## config.mk

```make
export PLATFORM = ihp-sg13g2
export DESIGN_NAME = conv_frame_host
export DESIGN_NICKNAME = d
export VERILOG_FILES = /design/src/rtl/conv_frame_host.sv
export SDC_FILE = /design/constraint.sdc
export NUM_CORES = 1
export LEC_CHECK = 0
export BUFFER_PORTS_ARGS = -buffer_cell sg13g2_buf_4
export CORE_MARGIN = 20
export CORE_UTILIZATION = 61
export DETAILED_ROUTE_END_ITERATION = 8
export PLACE_DENSITY = 0.94
export SLEW_MARGIN = 20
export SYNTH_ARGS = -nofsm -noshare
export SYNTH_HDL_FRONTEND = slang
export SYNTH_SLANG_ARGS = --single-unit
```

## constraint.sdc

```tcl
create_clock -name clk -period 1.6 [get_ports clk]
set_input_delay 0.24 -clock clk [delete_from_list [all_inputs] [get_ports clk]]
set_output_delay 0.24 -clock clk [all_outputs]
set_load 0.01 [all_outputs]
```

## src/rtl/conv_frame_host.sv

```systemverilog
// Host-side sequencer for the 8x8/3x3 convolution engine: streams one frame from
// image RAM to the engine and captures the 6x6 result block into a readable buffer.
module conv_frame_host #(
   parameter int PIX_W   = 8,
   parameter int RES_W   = 16,
   parameter int N_IN    = 64,
   parameter int N_OUT   = 36,
   parameter int TIMEOUT = 4096
) (
   input  logic             clk,
   input  logic             rst,
   input  logic             start,
   output logic             busy,
   output logic             done,
   output logic             timeout,
   output logic [5:0]       img_addr,
   input  logic [PIX_W-1:0] img_rdata,
   output logic             in_st,
   output logic [PIX_W-1:0] din,
   input  logic             out_st,
   input  logic [RES_W-1:0] dout,
   input  logic [5:0]       res_addr,
   output logic [RES_W-1:0] res_rdata
);

   localparam int TO_W  = $clog2(TIMEOUT);
   localparam int CNT_W = (TO_W > 7) ? TO_W : 7;

   typedef enum logic [2:0] {
      ST_IDLE,
      ST_FETCH,
      ST_SEND,
      ST_WAIT,
      ST_CAPTURE
   } state_e;

   state_e             state_q, state_d;
   logic [CNT_W-1:0]   cnt_q, cnt_d;
   logic               busy_q, busy_d;
   logic               done_q, done_d;
   logic               timeout_q, timeout_d;
   logic               in_st_q, in_st_d;
   logic [PIX_W-1:0]   din_q, din_d;
   logic [5:0]         img_addr_q, img_addr_d;
   logic               mem_we;
   logic [5:0]         mem_waddr;
   logic [RES_W-1:0]   res_mem_q [N_OUT];

   // NOTE: every signal gets a default before the case so no path leaves one unassigned (no latches).
   always_comb begin
      state_d    = state_q;
      cnt_d      = cnt_q;
      busy_d     = busy_q;
      done_d     = done_q;
      timeout_d  = timeout_q;
      img_addr_d = img_addr_q;
      in_st_d    = 1'b0;
      din_d      = '0;
      mem_we     = 1'b0;
      mem_waddr  = cnt_q[5:0];

      case (state_q)
         ST_IDLE: begin
            if (start) begin
               done_d     = 1'b0;
               timeout_d  = 1'b0;
               busy_d     = 1'b1;
               img_addr_d = '0;
               cnt_d      = '0;
               state_d    = ST_FETCH;
            end
         end
         ST_FETCH: begin
            in_st_d    = 1'b1;
            img_addr_d = img_addr_q + 6'd1;
            cnt_d      = '0;
            state_d    = ST_SEND;
         end
         ST_SEND: begin
            // RAM data lags the address by one cycle, so cnt_q indexes the pixel now on img_rdata
            cnt_d = cnt_q + 1'b1;
            if (cnt_q < CNT_W'(N_IN)) din_d = img_rdata;
            if (img_addr_q != 6'(N_IN - 1)) img_addr_d = img_addr_q + 6'd1;
            if (cnt_q == CNT_W'(N_IN)) begin
               cnt_d   = '0;
               state_d = ST_WAIT;
            end
         end
         ST_WAIT: begin
            cnt_d = cnt_q + 1'b1;
            if (out_st) begin
               cnt_d   = '0;
               state_d = ST_CAPTURE;
            end else if (cnt_q == CNT_W'(TIMEOUT - 1)) begin
               timeout_d = 1'b1;
               busy_d    = 1'b0;
               cnt_d     = '0;
               state_d   = ST_IDLE;
            end
         end
         ST_CAPTURE: begin
            mem_we = 1'b1;
            cnt_d  = cnt_q + 1'b1;
            if (cnt_q == CNT_W'(N_OUT - 1)) begin
               done_d  = 1'b1;
               busy_d  = 1'b0;
               cnt_d   = '0;
               state_d = ST_IDLE;
            end
         end
         default: state_d = ST_IDLE;
      endcase
   end

   // NOTE: state flops use non-blocking assignments so every flop samples pre-edge values.
   always_ff @(posedge clk) begin
      if (rst) begin
         state_q    <= ST_IDLE;
         cnt_q      <= '0;
         busy_q     <= 1'b0;
         done_q     <= 1'b0;
         timeout_q  <= 1'b0;
         in_st_q    <= 1'b0;
         din_q      <= '0;
         img_addr_q <= '0;
      end else begin
         state_q    <= state_d;
         cnt_q      <= cnt_d;
         busy_q     <= busy_d;
         done_q     <= done_d;
         timeout_q  <= timeout_d;
         in_st_q    <= in_st_d;
         din_q      <= din_d;
         img_addr_q <= img_addr_d;
      end
   end

   // NOTE: the result buffer is deliberately left out of reset so it maps onto plain RAM/regfile.
   always_ff @(posedge clk) begin
      if (mem_we) res_mem_q[mem_waddr] <= dout;
   end

   always_comb begin
      res_rdata = '0;
      if (res_addr < 6'(N_OUT)) res_rdata = res_mem_q[res_addr];
   end

   assign busy     = busy_q;
   assign done     = done_q;
   assign timeout  = timeout_q;
   assign in_st    = in_st_q;
   assign din      = din_q;
   assign img_addr = img_addr_q;

endmodule

```

==> results of run 1 <==
## what timing repair did
action | CTS | global route
setup buffers | 9 | 34
setup endpoints to repair | 42 | 85
pin swaps | 25 | 36
gates resized for setup | 96 | 104
hold buffers | 0 | 0
hold endpoints to repair | 0 | 0
## power groups by stage
stage	logic [mW]	clock network, mW	registers (mW)
4_1_cts	2.03	13.6	21.3
3_3_place_gp	1.85	0	21.4
2_1_floorplan	1.41	0	21.4
6_report	2.30	13.8	21.4
5_1_grt	2.41	14.2	21.4
3_5_place_dp	1.91	0	21.5
## cell families (layout without fill, tap and decap cells)
group	count (synthesis)	in the layout	synth area share (%)
AO/OA/AOI/OAI	83	83	1.52
XOR/XNOR	13	13	0.353
buffers and inverters	255	572	6.49
flip-flops	609	609	55.9
multiplexers	765	765	31.3
other	1	609	0.0136
AND/OR/NAND/NOR	271	271	4.47
## placed cells by master, fill, tap and decap left out, types with 56 or more instances in the layout
cell / n
mux4_1: 141
tiehi: 609
buf_8: 63
dfrbpq_2: 56
buf_4: 92
buf_2: 78
dfrbpq_1: 553
buf_16: 112
mux2_1: 617
buf_1: 205
## metrics by stage
| step | area, um2 | setup TNS, ns | hold WS (ns) |
|---|---|---|---|
| floorplan | 57800 | 0 | 0.293 |
| CTS | 64200 | -0.404 | 0.00751 |
| global route | 65100 | -2.56 | 0.00844 |
| global placement | 59100 | -1.82 | 0.288 |
| finish | 65100 | -0.762 | 0.0633 |
| detailed placement | 59100 | -2.22 | 0.295 |
## routing by layer
metal   up-vias  part of all wire [%]  GRT usage, %
Metal5        -                  0.12             0
Metal4       25                    11          2.51
Metal3     1619                    37          19.3
Metal2    10700                    52          38.5
Metal1     9084                     -             -
## final timing paths
check,to,depth (start not counted),slack (ns)
setup / recovery,res_rdata[2],7,-0.11
hold / removal,din[7],2,0.06
setup reg to reg,res_mem_q[2][4],7,-0.03
hold reg to reg,timeout,2,0.30
## area by class of cell
class / count / share of cell area (%)
Timing Repair Buffer: 452 / 8.68
Clock inverter: 1 / 0.00836
Tie cell: 609 / 6.79
Sequential cell: 609 / 46.0
Inverter: 21 / 0.181
Clock buffer: 98 / 6.83
Multi-Input combinational cell: 1132 / 31.5
## flip-flops by register name (all words and copies together), names as in the netlist
signal     count
cnt_q         12
res_mem_q    576
done           1
state_q        3
img_addr       6
din            8
busy           1
in_st          1
timeout        1
## worst register-to-register path, stage by stage (launching register included)
cell and delay (ns):
dfrbpq_1 0.19, or2_1 0.17, nor3_2 0.17, buf_1 0.15, and2_1 0.15, nand2_1 0.21, buf_2 0.23, mux2_1 0.23
==> summary.md, run 1 <==
| Metric | Value |
|---|---|
| Pint | `31.1 mW` |
| Final Util | `75.7%` |
| Failing checks | `fanout limit, setup timing` |
| Cells after synthesis | `1997` |
| Cell Area, Synth | `53400 um2` |
| CTS buffer count | `94` |
| Post-synth top area share | `55.9%` |
| Grt total ovfl | `0` |
| Launch point of the worst path | `res_mem_q[18][2]` |
| Final #Nets | `2953` |
| Peak VDD IR | `50.7 mV` |
| Share of layout cells above drive strength 1 | `17.4%` |
| Routed vias | `21.4k` |
| Crit-path slowest cell | `mux4_1` |
| I/O pins | `68` |
| Crit-path max cell delay | `0.23 ns` |
| Worst rel slew slack | `87.4%` |
| Max-slew violations | `0` |
| Pre-antenna DRT Iters | `5` |
| Metal4 wire len | `15300 um` |
| Sw Share | `16.9%` |
| Ys Warns | `1` |
| Number of max-cap violations | `0` |
| Finished Layout Cells | `2922` |
| P_sw | `6.35 mW` |
| Pre-CTS setup slack | `-0.205 ns` |
| Final hold vios | `0` |
| Residual DRC | `0` |
| Clock power share | `36.8%` |
| Fmax | `0.585 GHz` |
| CP required | `1.36 ns` |
| Routability cong. | `0.512` |
| Placed cells | `2782` |
| Total core area | `85900 um2` |
| CP cell instances | `mux4_1, a22oi_1, a21oi_2, nor4_2, nor2_1, buf_2, buf_4` |
| WL Metal3 | `49100 um` |
| Worst skew pair latency | `0.33 ns` |
| Sequential power share | `57.0%` |
| Die area | `113000 um2` |
| Power consumption | `37.5 mW` |
| Logic pwr share | `6.1%` |
| Detailed Route WL | `134000 um` |
| Post-DRT Antenna Nets | `0` |
| Leading area contributor after synthesis | `dfrbpq_1` |
| Initial Util | `62.1%` |
| CTS max path bufs | `3` |
| DR iter-0 viols | `2206` |
| H-Tree Depth | `4` |
| CP startpoint kind | `register` |
| Crit end category | `primary output` |
| First-pass GRT wire length | `184000 um` |
| Post-synth cell types | `39` |
| Row Count | `77` |
| Slew @ Worst Pin | `0.317 ns` |
| Crit path DAT | `1.47 ns` |
| Sequential area share after synthesis | `55.9%` |
| Antenna violations before repair | `0` |
| # setup viols final | `13` |
| P_leak | `1930 nW` |
| Vias per cell | `7.32` |
| Crit Path Category | `reg -> out` |
| Crit path max-delay family | `compound AO/OA/AOI/OAI gates` |
| Pins over their fanout limit | `1` |
| Clock Skew | `0.00748 ns` |
| Die width | `336 um` |
| Average size of a mapped cell | `26.7 um2` |
| Chip Height | `336 um` |
| PD cells | `576 nW/um2` |
| Top post-synthesis cells by area | `dfrbpq_1 56%, mux2_1 21%, mux4_1 10%, buf_8 2.3%, buf_4 1.3%` |
| Routed length on Metal2 | `69400 um` |
| Area occupied by registers | `29900 um2` |
| # Taps | `0` |
| Main synth FF type | `dfrbpq_1` |
| R2R Path Start | `state_q[1]` |
| Synth top cells by count | `624 x mux2_1, 609 x dfrbpq_1, 141 x mux4_1` |
| # diodes | `0` |
| Unrepaired setup endpoints after global routing | `yes` |
| Most frequent cell after synthesis | `mux2_1` |
| Number of global-route vias before repair | `20.8k` |
| Setup WS post-layout | `-0.111 ns` |
| CP max FO | `2` |
| Gr usage total | `14.5%` |
| Port bufs | `67` |
| Multi-input gate area | `20500 um2` |
| Post-layout minimum cycle time | `1.71 ns` |
| Pin count of the biggest net entering global routing | `17` |
| Class of the worst hold path | `in -> reg` |
| Bufs and invs on worst path | `2` |
| Clock net sink count | `609` |
| Hold path start | `img_rdata[7]` |
| Root Buffer | `buf_16` |
| Syn-to-layout area delta | `21.9%` |
| Clock slew seen by the registers of the worst setup and hold paths | `0.02 ns` |
| Status | `finished, violations left` |
| Post-DP HPWL | `76800 um` |
| Wire length per cell | `45.8 um` |
| Tcrit/Tclk final | `107%` |
| Fill cells | `2714` |
| Yosys reg bits | `609` |
| CTS tree | `built` |
Note: power is estimated with default switching activity, not from simulation.
==> run 2, diff against run 1 <==
--- a/config.mk
+++ b/config.mk
@@ -5,10 +5,10 @@
 export SDC_FILE = /design/constraint.sdc
 export NUM_CORES = 1
 export LEC_CHECK = 0
-export BUFFER_PORTS_ARGS = -buffer_cell sg13g2_buf_4
-export CORE_MARGIN = 20
-export CORE_UTILIZATION = 61
+export CORE_MARGIN = 30
+export CORE_UTILIZATION = 62
 export DETAILED_ROUTE_END_ITERATION = 8
+export DONT_BUFFER_PORTS = 1
 export PLACE_DENSITY = 0.94
 export SLEW_MARGIN = 20
 export SYNTH_ARGS = -nofsm -noshare
==> run 2 against run 1 <==
The run still ends with fanout limit, setup timing unresolved. Core utilization decreased by 4.1 points. Worst setup slack improved by 0.096 ns. Register-to-register slack improved by 0.06 ns. Sequential power about the same. Total power decreased by 3.3%. Clock power about the same. Critical path depth decreased by 2. Clock-buffer cell count unchanged. Critical path type unchanged. Largest power group unchanged. Highest routed layer unchanged.
==> summary.md, run 2 (same netlist as run 1, synthesis figures left out) <==
| Metric | Value |
|---|---|
| CP startpoint kind | `register` |
| Routability cong. | `0.510 (-0.37%)` |
| Residual DRC | `0 (unchanged)` |
| Worst rel slew slack | `82.9% (-4.5 points)` |
| Die area | `125000 um2 (+11%)` |
| # Taps | `0 (unchanged)` |
| P_leak | `2030 nW (+4.8%)` |
| Worst reg2reg setup slack | `0.03 ns (+0.06 ns)` |
| Post-layout minimum cycle time | `1.62 ns (-0.0956 ns)` |
| Hold EP | `res_mem_q[10][13]` |
| Syn-to-layout area delta | `14.3%` |
| CTS tree | `built` |
| RR Endpoint | `res_mem_q[34][7]` |
| Initial Util | `62.6% (+0.51 points)` |
| Pre-antenna DRT Iters | `5 (unchanged)` |
| R2R Path Start | `state_q[0]` |
| # setup viols final | `1 (-12)` |
| I/O pins | `68 (unchanged)` |
| PD cells | `594 nW/um2 (+3.1%)` |
| Clock net sink count | `609 (unchanged)` |
| Worst r2r path cells | `7 (unchanged)` |
| Hold path start | `dout[13]` |
| Status | `finished, violations left` |
| Fmax | `0.619 GHz (+5.9%)` |
| Commonest non-fill, non-tap cell in the layout | `mux2_1` |
| Worst skew pair latency | `0.33 ns (about the same)` |
| # diodes | `0 (unchanged)` |
| Post-DRT Antenna Nets | `0 (unchanged)` |
| Max reg flops | `576 (unchanged)` |
| Row Count | `77 (unchanged)` |
| Peak VDD IR | `8.23 mV (-84%)` |
| Crit Path Category | `reg -> out` |
| Placed cells | `2529 (-9.1%)` |
| CTS buffer count | `94 (unchanged)` |
| Crit path DAT | `1.38 ns (-0.09 ns)` |
| Post-DP HPWL | `65500 um (-15%)` |
| Final #Nets | `2675 (-9.4%)` |
| Wire length per cell | `39.0 um (-15%)` |
| Pins over their fanout limit | `1 (unchanged)` |
| Top reg by flops | `res_mem_q` |
| Gr usage total | `10.4% (-4.1 points)` |
| Class of the worst hold path | `in -> reg` |
| Tcrit/Tclk final | `101% (-6.0 points)` |
| Grt total ovfl | `0 (unchanged)` |
| DR iter-0 viols | `1076 (-51%)` |
| Root Buffer | `buf_16` |
| Antenna violations before repair | `0 (unchanged)` |
| Die width | `353 um (+5.2%)` |
| Number of max-cap violations | `0 (unchanged)` |
| H-Tree Depth | `4 (unchanged)` |
| First-pass GRT wire length | `152000 um (-17%)` |
| Total core area | `85200 um2 (-0.81%)` |
| Share of layout cells above drive strength 1 | `10.1% (-7.4 points)` |
| Failing checks | `fanout limit, setup timing` |
| Hold Crit Depth | `1 (-1)` |
| Detailed Route WL | `103000 um (-23%)` |
| Routed vias | `17.8k (-17%)` |
| Unrepaired setup endpoints after global routing | `yes` |
| Finished Layout Cells | `2644 (-9.5%)` |
| CP max FO | `2 (unchanged)` |
| Port bufs | `0 (-100%)` |
| Crit end category | `primary output` |
| Leading cell types in the layout, fill and taps excluded | `620 x mux2_1, 609 x tiehi, 604 x dfrbpq_1` |
| Vias per cell | `6.72 (-8.2%)` |
| Slew @ Worst Pin | `0.429 ns (+0.112 ns)` |
| Clock Skew | `0.00913 ns (+0.00165 ns)` |
| Number of global-route vias before repair | `18.7k (-10%)` |
| Chip Height | `353 um (+5.2%)` |
| Setup WS post-layout | `-0.0151 ns (+0.0956 ns)` |
| Clock slew seen by the registers of the worst setup and hold paths | `0.02 ns (about the same)` |
| CTS max path bufs | `3 (unchanged)` |
| Max-slew violations | `0 (unchanged)` |
| Pre-CTS setup slack | `-0.134 ns (+0.0710 ns)` |
| Final hold vios | `0 (unchanged)` |
| CP required | `1.36 ns (about the same)` |
| Pin count of the biggest net entering global routing | `145 (+128)` |
==> run 2: changes by cell type in the layout (fill, tap and decap cells not counted), sizes merged <==
cell,before,now
buf,550,262
dlygate4sd3,0,10
==> run 2: worst max path at each step <==
stage	startpoint	to
global route	res_addr[0]	res_rdata[8]
detailed placement	res_addr[0]	res_rdata[14]
CTS	res_mem_q[33][7]	res_rdata[7]
finish	res_mem_q[27][4]	res_rdata[4]
floorplan	res_addr[0]	res_rdata[12]
global placement	res_addr[0]	res_rdata[12]
==> run 2: power breakdown <==
| part | internal [mW] | total (mW) | switching (mW) |
|---|---|---|---|
| clock | 8.89 | 13.5 | 4.56 |
| sequential | 21.1 | 21.3 | 0.220 |
| combinational | 0.831 | 1.45 | 0.619 |
| total | 30.8 | 36.2 | 5.40 |
==> run 2: final cells by class <==
type,instances,area (um2)
tie cells,609,4420
inverters,21,116
flip-flops and latches,609,29800
multi-input cells,1132,20300
repair buffers,174,1880
clock buffers,98,4450
clock inverters,1,5.44
fillers,3074,24200
==> run 2: critical path, stage by stage, from the launching register on <==
cell and delay, ns:
dfrbpq_1 0.19, mux4_1 0.20, mux2_1 0.14, a221oi_1 0.28, nor3_2 0.12, buf_2 0.12
==> run 2: stage by stage <==
step | TNS, ns | area, um2 | hold WS [ns] | utilization [%] | power [mW]
after floorplan | 0 | 57800 | 0.293 | - | 22.8
after global placement | -1.20 | 56100 | 0.305 | 65.8 | 22.7
after detailed placement | -1.12 | 56100 | 0.304 | 65.8 | 22.8
after CTS | -0.0779 | 60800 | 0.00346 | 71.4 | 36.1
after global routing | -5.39 | 61000 | 0.00125 | 71.6 | 36.9
final | -0.0151 | 61000 | 0.0474 | 71.6 | 36.2
==> run 2: repair_timing <==
| action | CTS | global route |
|---|---|---|
| setup buffers | 3 | 6 |
| resized for setup | 29 | 30 |
| hold endpoints to repair | 17 | 2 |
| pin swaps | 4 | 16 |
| hold buffers | 9 | 1 |
| setup endpoints to repair | 11 | 114 |
==> run 2: layer usage <==
metal   share of wire, %  routed length [um]  track usage [%]
Metal5             0.063                  65                0
Metal4               3.9                4030            0.404
Metal3                42               43500             15.9
Metal2                54               55400             26.4
==> run 3, diff against run 2 <==
--- a/config.mk
+++ b/config.mk
@@ -5,11 +5,12 @@
 export SDC_FILE = /design/constraint.sdc
 export NUM_CORES = 1
 export LEC_CHECK = 0
+export ABC_AREA = 1
 export CORE_MARGIN = 30
-export CORE_UTILIZATION = 62
+export CORE_UTILIZATION = 63
 export DETAILED_ROUTE_END_ITERATION = 8
 export DONT_BUFFER_PORTS = 1
-export PLACE_DENSITY = 0.94
+export PLACE_DENSITY = 0.95
 export SLEW_MARGIN = 20
 export SYNTH_ARGS = -nofsm -noshare
 export SYNTH_HDL_FRONTEND = slang
==> run 3 against run 2 <==
The run still ends with fanout limit, setup timing unresolved. Core utilization is 3.9 points higher. Worst setup slack worse by 0.22 ns. Non-clock buffer count is 336 higher. First-iteration DRC count grew to 4.8 times the previous value. Clock skew is 0.0069 ns higher. Clock-buffer cell count stayed put. Combinational power is 94% higher. Via count is 90% higher.
==> summary.md, run 3 <==
| Metric | Value |
|---|---|
| Pin count of the biggest net entering global routing | `277 (+91%)` |
| CP required | `1.36 ns (about the same)` |
| Main synth FF type | `dfrbpq_1` |
| Setup WS post-layout | `-0.239 ns (-0.224 ns)` |
| Yosys reg bits | `609 (unchanged)` |
| Slew @ Worst Pin | `0.470 ns (+0.0414 ns)` |
| CTS tree | `built` |
| Crit Path Category | `in -> out` |
| DR iter-0 viols | `5172 (+380%)` |
| Status | `finished, violations left` |
| Number of global-route vias before repair | `29.8k (+60%)` |
| Max reg flops | `576 (unchanged)` |
| Syn-to-layout area delta | `18.8%` |
| Bufs and invs on worst path | `5 (+4)` |
| Most frequent cell after synthesis | `nand2_1` |
| Fmax | `0.544 GHz (-12%)` |
| # Taps | `0 (unchanged)` |
| Leading area contributor after synthesis | `dfrbpq_1` |
| Class of the worst hold path | `in -> reg` |
| Crit-path slowest cell | `nor2_1` |
| Post-layout minimum cycle time | `1.84 ns (+0.224 ns)` |
| Leading cell types in the layout, fill and taps excluded | `656 x o21ai_1, 622 x nand2_1, 609 x tiehi` |
| Cells after synthesis | `3605 (+81%)` |
| Residual DRC | `0 (unchanged)` |
| PD cells | `541 nW/um2 (-8.9%)` |
| CP cell instances | `nor2_1, inv_2, nor2_1, inv_2, nor2_1, buf_2, inv_2, a21oi_1, nand2b_1, buf_4` |
| Clock Skew | `0.0160 ns (+0.00690 ns)` |
| # setup viols final | `53 (+52)` |
| Post-synth cell types | `34 (-13%)` |
| Initial Util | `63.6% (+0.94 points)` |
| Port bufs | `0 (unchanged)` |
| Failing checks | `fanout limit, setup timing` |
| Peak VDD IR | `15.2 mV (+84%)` |
| Grt total ovfl | `0 (unchanged)` |
| Share of layout cells above drive strength 1 | `15.1% (+5.1 points)` |
| Clock net sink count | `609 (unchanged)` |
| CTS buffer count | `94 (unchanged)` |
| Commonest non-fill, non-tap cell in the layout | `o21ai_1` |
| Total core area | `89700 um2 (+5.3%)` |
| Chip Height | `361 um (+2.1%)` |
| Crit end category | `primary output` |
| Top reg by flops | `res_mem_q` |
| Final hold vios | `0 (unchanged)` |
| Row Count | `79 (+2.6%)` |
| Cell Area, Synth | `57000 um2 (+6.9%)` |
| Area occupied by registers | `29800 um2 (about the same)` |
| Clock slew seen by the registers of the worst setup and hold paths | `0.02 ns (about the same)` |
| Detailed Route WL | `181000 um (+75%)` |
| Routed vias | `33.8k (+90%)` |
| Power consumption | `36.7 mW (+1.2%)` |
| P_leak | `2100 nW (+3.9%)` |
| Top post-synthesis cells by area | `dfrbpq_1 52%, o21ai_1 10%, nand2_1 8.8%, nand3_1 4.1%, nand2b_1 4.0%` |
| Highest routing layer actually used | `Metal5` |
| Root Buffer | `buf_16` |
| Die width | `361 um (+2.1%)` |
| Die area | `130000 um2 (+4.3%)` |
| Final #Nets | `4503 (+68%)` |
| Metal4 wire len | `41400 um (+930%)` |
| Unrepaired setup endpoints after global routing | `yes` |
| I/O pins | `68 (unchanged)` |
| Pins over their fanout limit | `1 (unchanged)` |
| Max-slew violations | `0 (unchanged)` |
| Sequential area share after synthesis | `52.3% (-3.6 points)` |
| First-pass GRT wire length | `239000 um (+57%)` |
| CTS max path bufs | `3 (unchanged)` |
| Worst skew pair latency | `0.35 ns (+0.02 ns)` |
| Tcrit/Tclk final | `115% (+14 points)` |
| Gr usage total | `15.8% (+5.4 points)` |
| Pre-CTS setup slack | `-0.455 ns (-0.320 ns)` |
| Worst rel slew slack | `81.2% (-1.7 points)` |
| CP max FO | `70 (+68)` |
| Multi-input gate area | `21900 um2 (+8.0%)` |
| # diodes | `0 (unchanged)` |
| Crit path max-delay family | `buffers and inverters` |
| Ys Warns | `1 (unchanged)` |
| Routed length on Metal2 | `71000 um (+28%)` |
| Crit-path max cell delay | `0.21 ns (-0.07 ns)` |
| Routability cong. | `0.491 (-3.6%)` |
| Pre-antenna DRT Iters | `5 (unchanged)` |
| Post-synth top area share | `52.3% (-3.6 points)` |
| Synth top cells by count | `690 x nand2_1, 656 x o21ai_1, 609 x dfrbpq_1` |
| Antenna violations before repair | `0 (unchanged)` |
| H-Tree Depth | `4 (unchanged)` |
| WL Metal3 | `65800 um (+51%)` |
| Hold slack | `0.0855 ns (+0.0381 ns)` |
| Vias per cell | `7.56 (+12%)` |
| Fill cells | `2983 (-3.0%)` |
| Post-DP HPWL | `87400 um (+33%)` |
| Number of max-cap violations | `0 (unchanged)` |
| Average size of a mapped cell | `15.8 um2 (-41%)` |
| Post-DRT Antenna Nets | `0 (unchanged)` |
| Wire length per cell | `40.4 um (+3.6%)` |
| Crit path DAT | `1.60 ns (+0.22 ns)` |
| CP startpoint kind | `input port` |
==> run 3: cell count changes after synthesis, sizes merged, moves of 38 or more <==
cell,previous run,this run
mux4,141,0
inv,21,194
nand2b,15,256
nand3,26,259
mux2,624,1
nand2,53,847
buf,234,350
nand3b,1,39
o21ai,14,656
a21oi,51,167
==> run 3: area by class of cell <==
cell class | count | share of cell area (%)
clock buffers | 98 | 6.56
multi-input cells | 2451 | 32.4
flip-flops and latches | 609 | 44.0
repair buffers | 510 | 8.89
clock inverters | 1 | 0.00803
inverters | 194 | 1.66
tie cells | 609 | 6.52
==> run 3: repair_timing <==
| item | in CTS | in global routing |
|---|---|---|
| setup buffers | 11 | 35 |
| endpoints found under the hold margin | 16 | 0 |
| pin swaps | 54 | 54 |
| hold buffers | 10 | 0 |
| resized for setup | 141 | 97 |
| setup endpoints to repair | 19 | 220 |
==> run 3: kinds of logic after synthesis <==
family / synth area share (%)
other: 0.0127
AND/OR/NAND/NOR: 24.1
flip-flops: 52.3
XOR/XNOR: 0.0254
AO/OA/AOI/OAI: 13.4
multiplexers: 0.0318
buffers and inverters: 10.2
==> run 3: tightest hold or removal path, stage by stage <==
cell and delay [ns]:
nor2_1 0.06, o21ai_1 0.06, a21oi_1 0.04
==> run 3: metrics by stage <==
| stage | cell area (um2) | utilization (%) | cells | setup TNS [ns] |
|---|---|---|---|---|
| 4_1_cts | 67000 | 74.6 | 4442 | -5.00 |
| 5_1_grt | 67800 | 75.6 | 4472 | -15.86 |
| 3_5_place_dp | 61400 | 68.4 | 4323 | -5.55 |
| 6_report | 67800 | 75.6 | 4472 | -4.25 |
| 3_3_place_gp | 61400 | 68.4 | 4323 | -5.99 |
| 2_1_floorplan | 61500 | - | 4213 | 0 |
==> run 3: worst paths after layout <==
path	slack, ns	cells past startpoint	start	end
setup / recovery	-0.24	10	res_addr[2]	res_rdata[0]
hold reg to reg	0.29	2	res_mem_q[27][2]	res_mem_q[27][2]
setup reg to reg	-0.08	11	state_q[1]	res_mem_q[4][3]
hold / removal	0.09	3	rst	img_addr[3]
==> run 3: power breakdown <==
| group | switching (mW) | internal, mW |
|---|---|---|
| Sequential | 0.359 | 19.4 |
| Combinational | 1.88 | 0.921 |
| Clock | 5.23 | 8.91 |
| Total | 7.48 | 29.2 |
==> run 3: metal layers <==
layer	up-vias	global-route usage, %
Metal1	13300	-
Metal2	15500	38.5
Metal3	4667	21.2
Metal4	297	5.38
Metal5	-	0.305
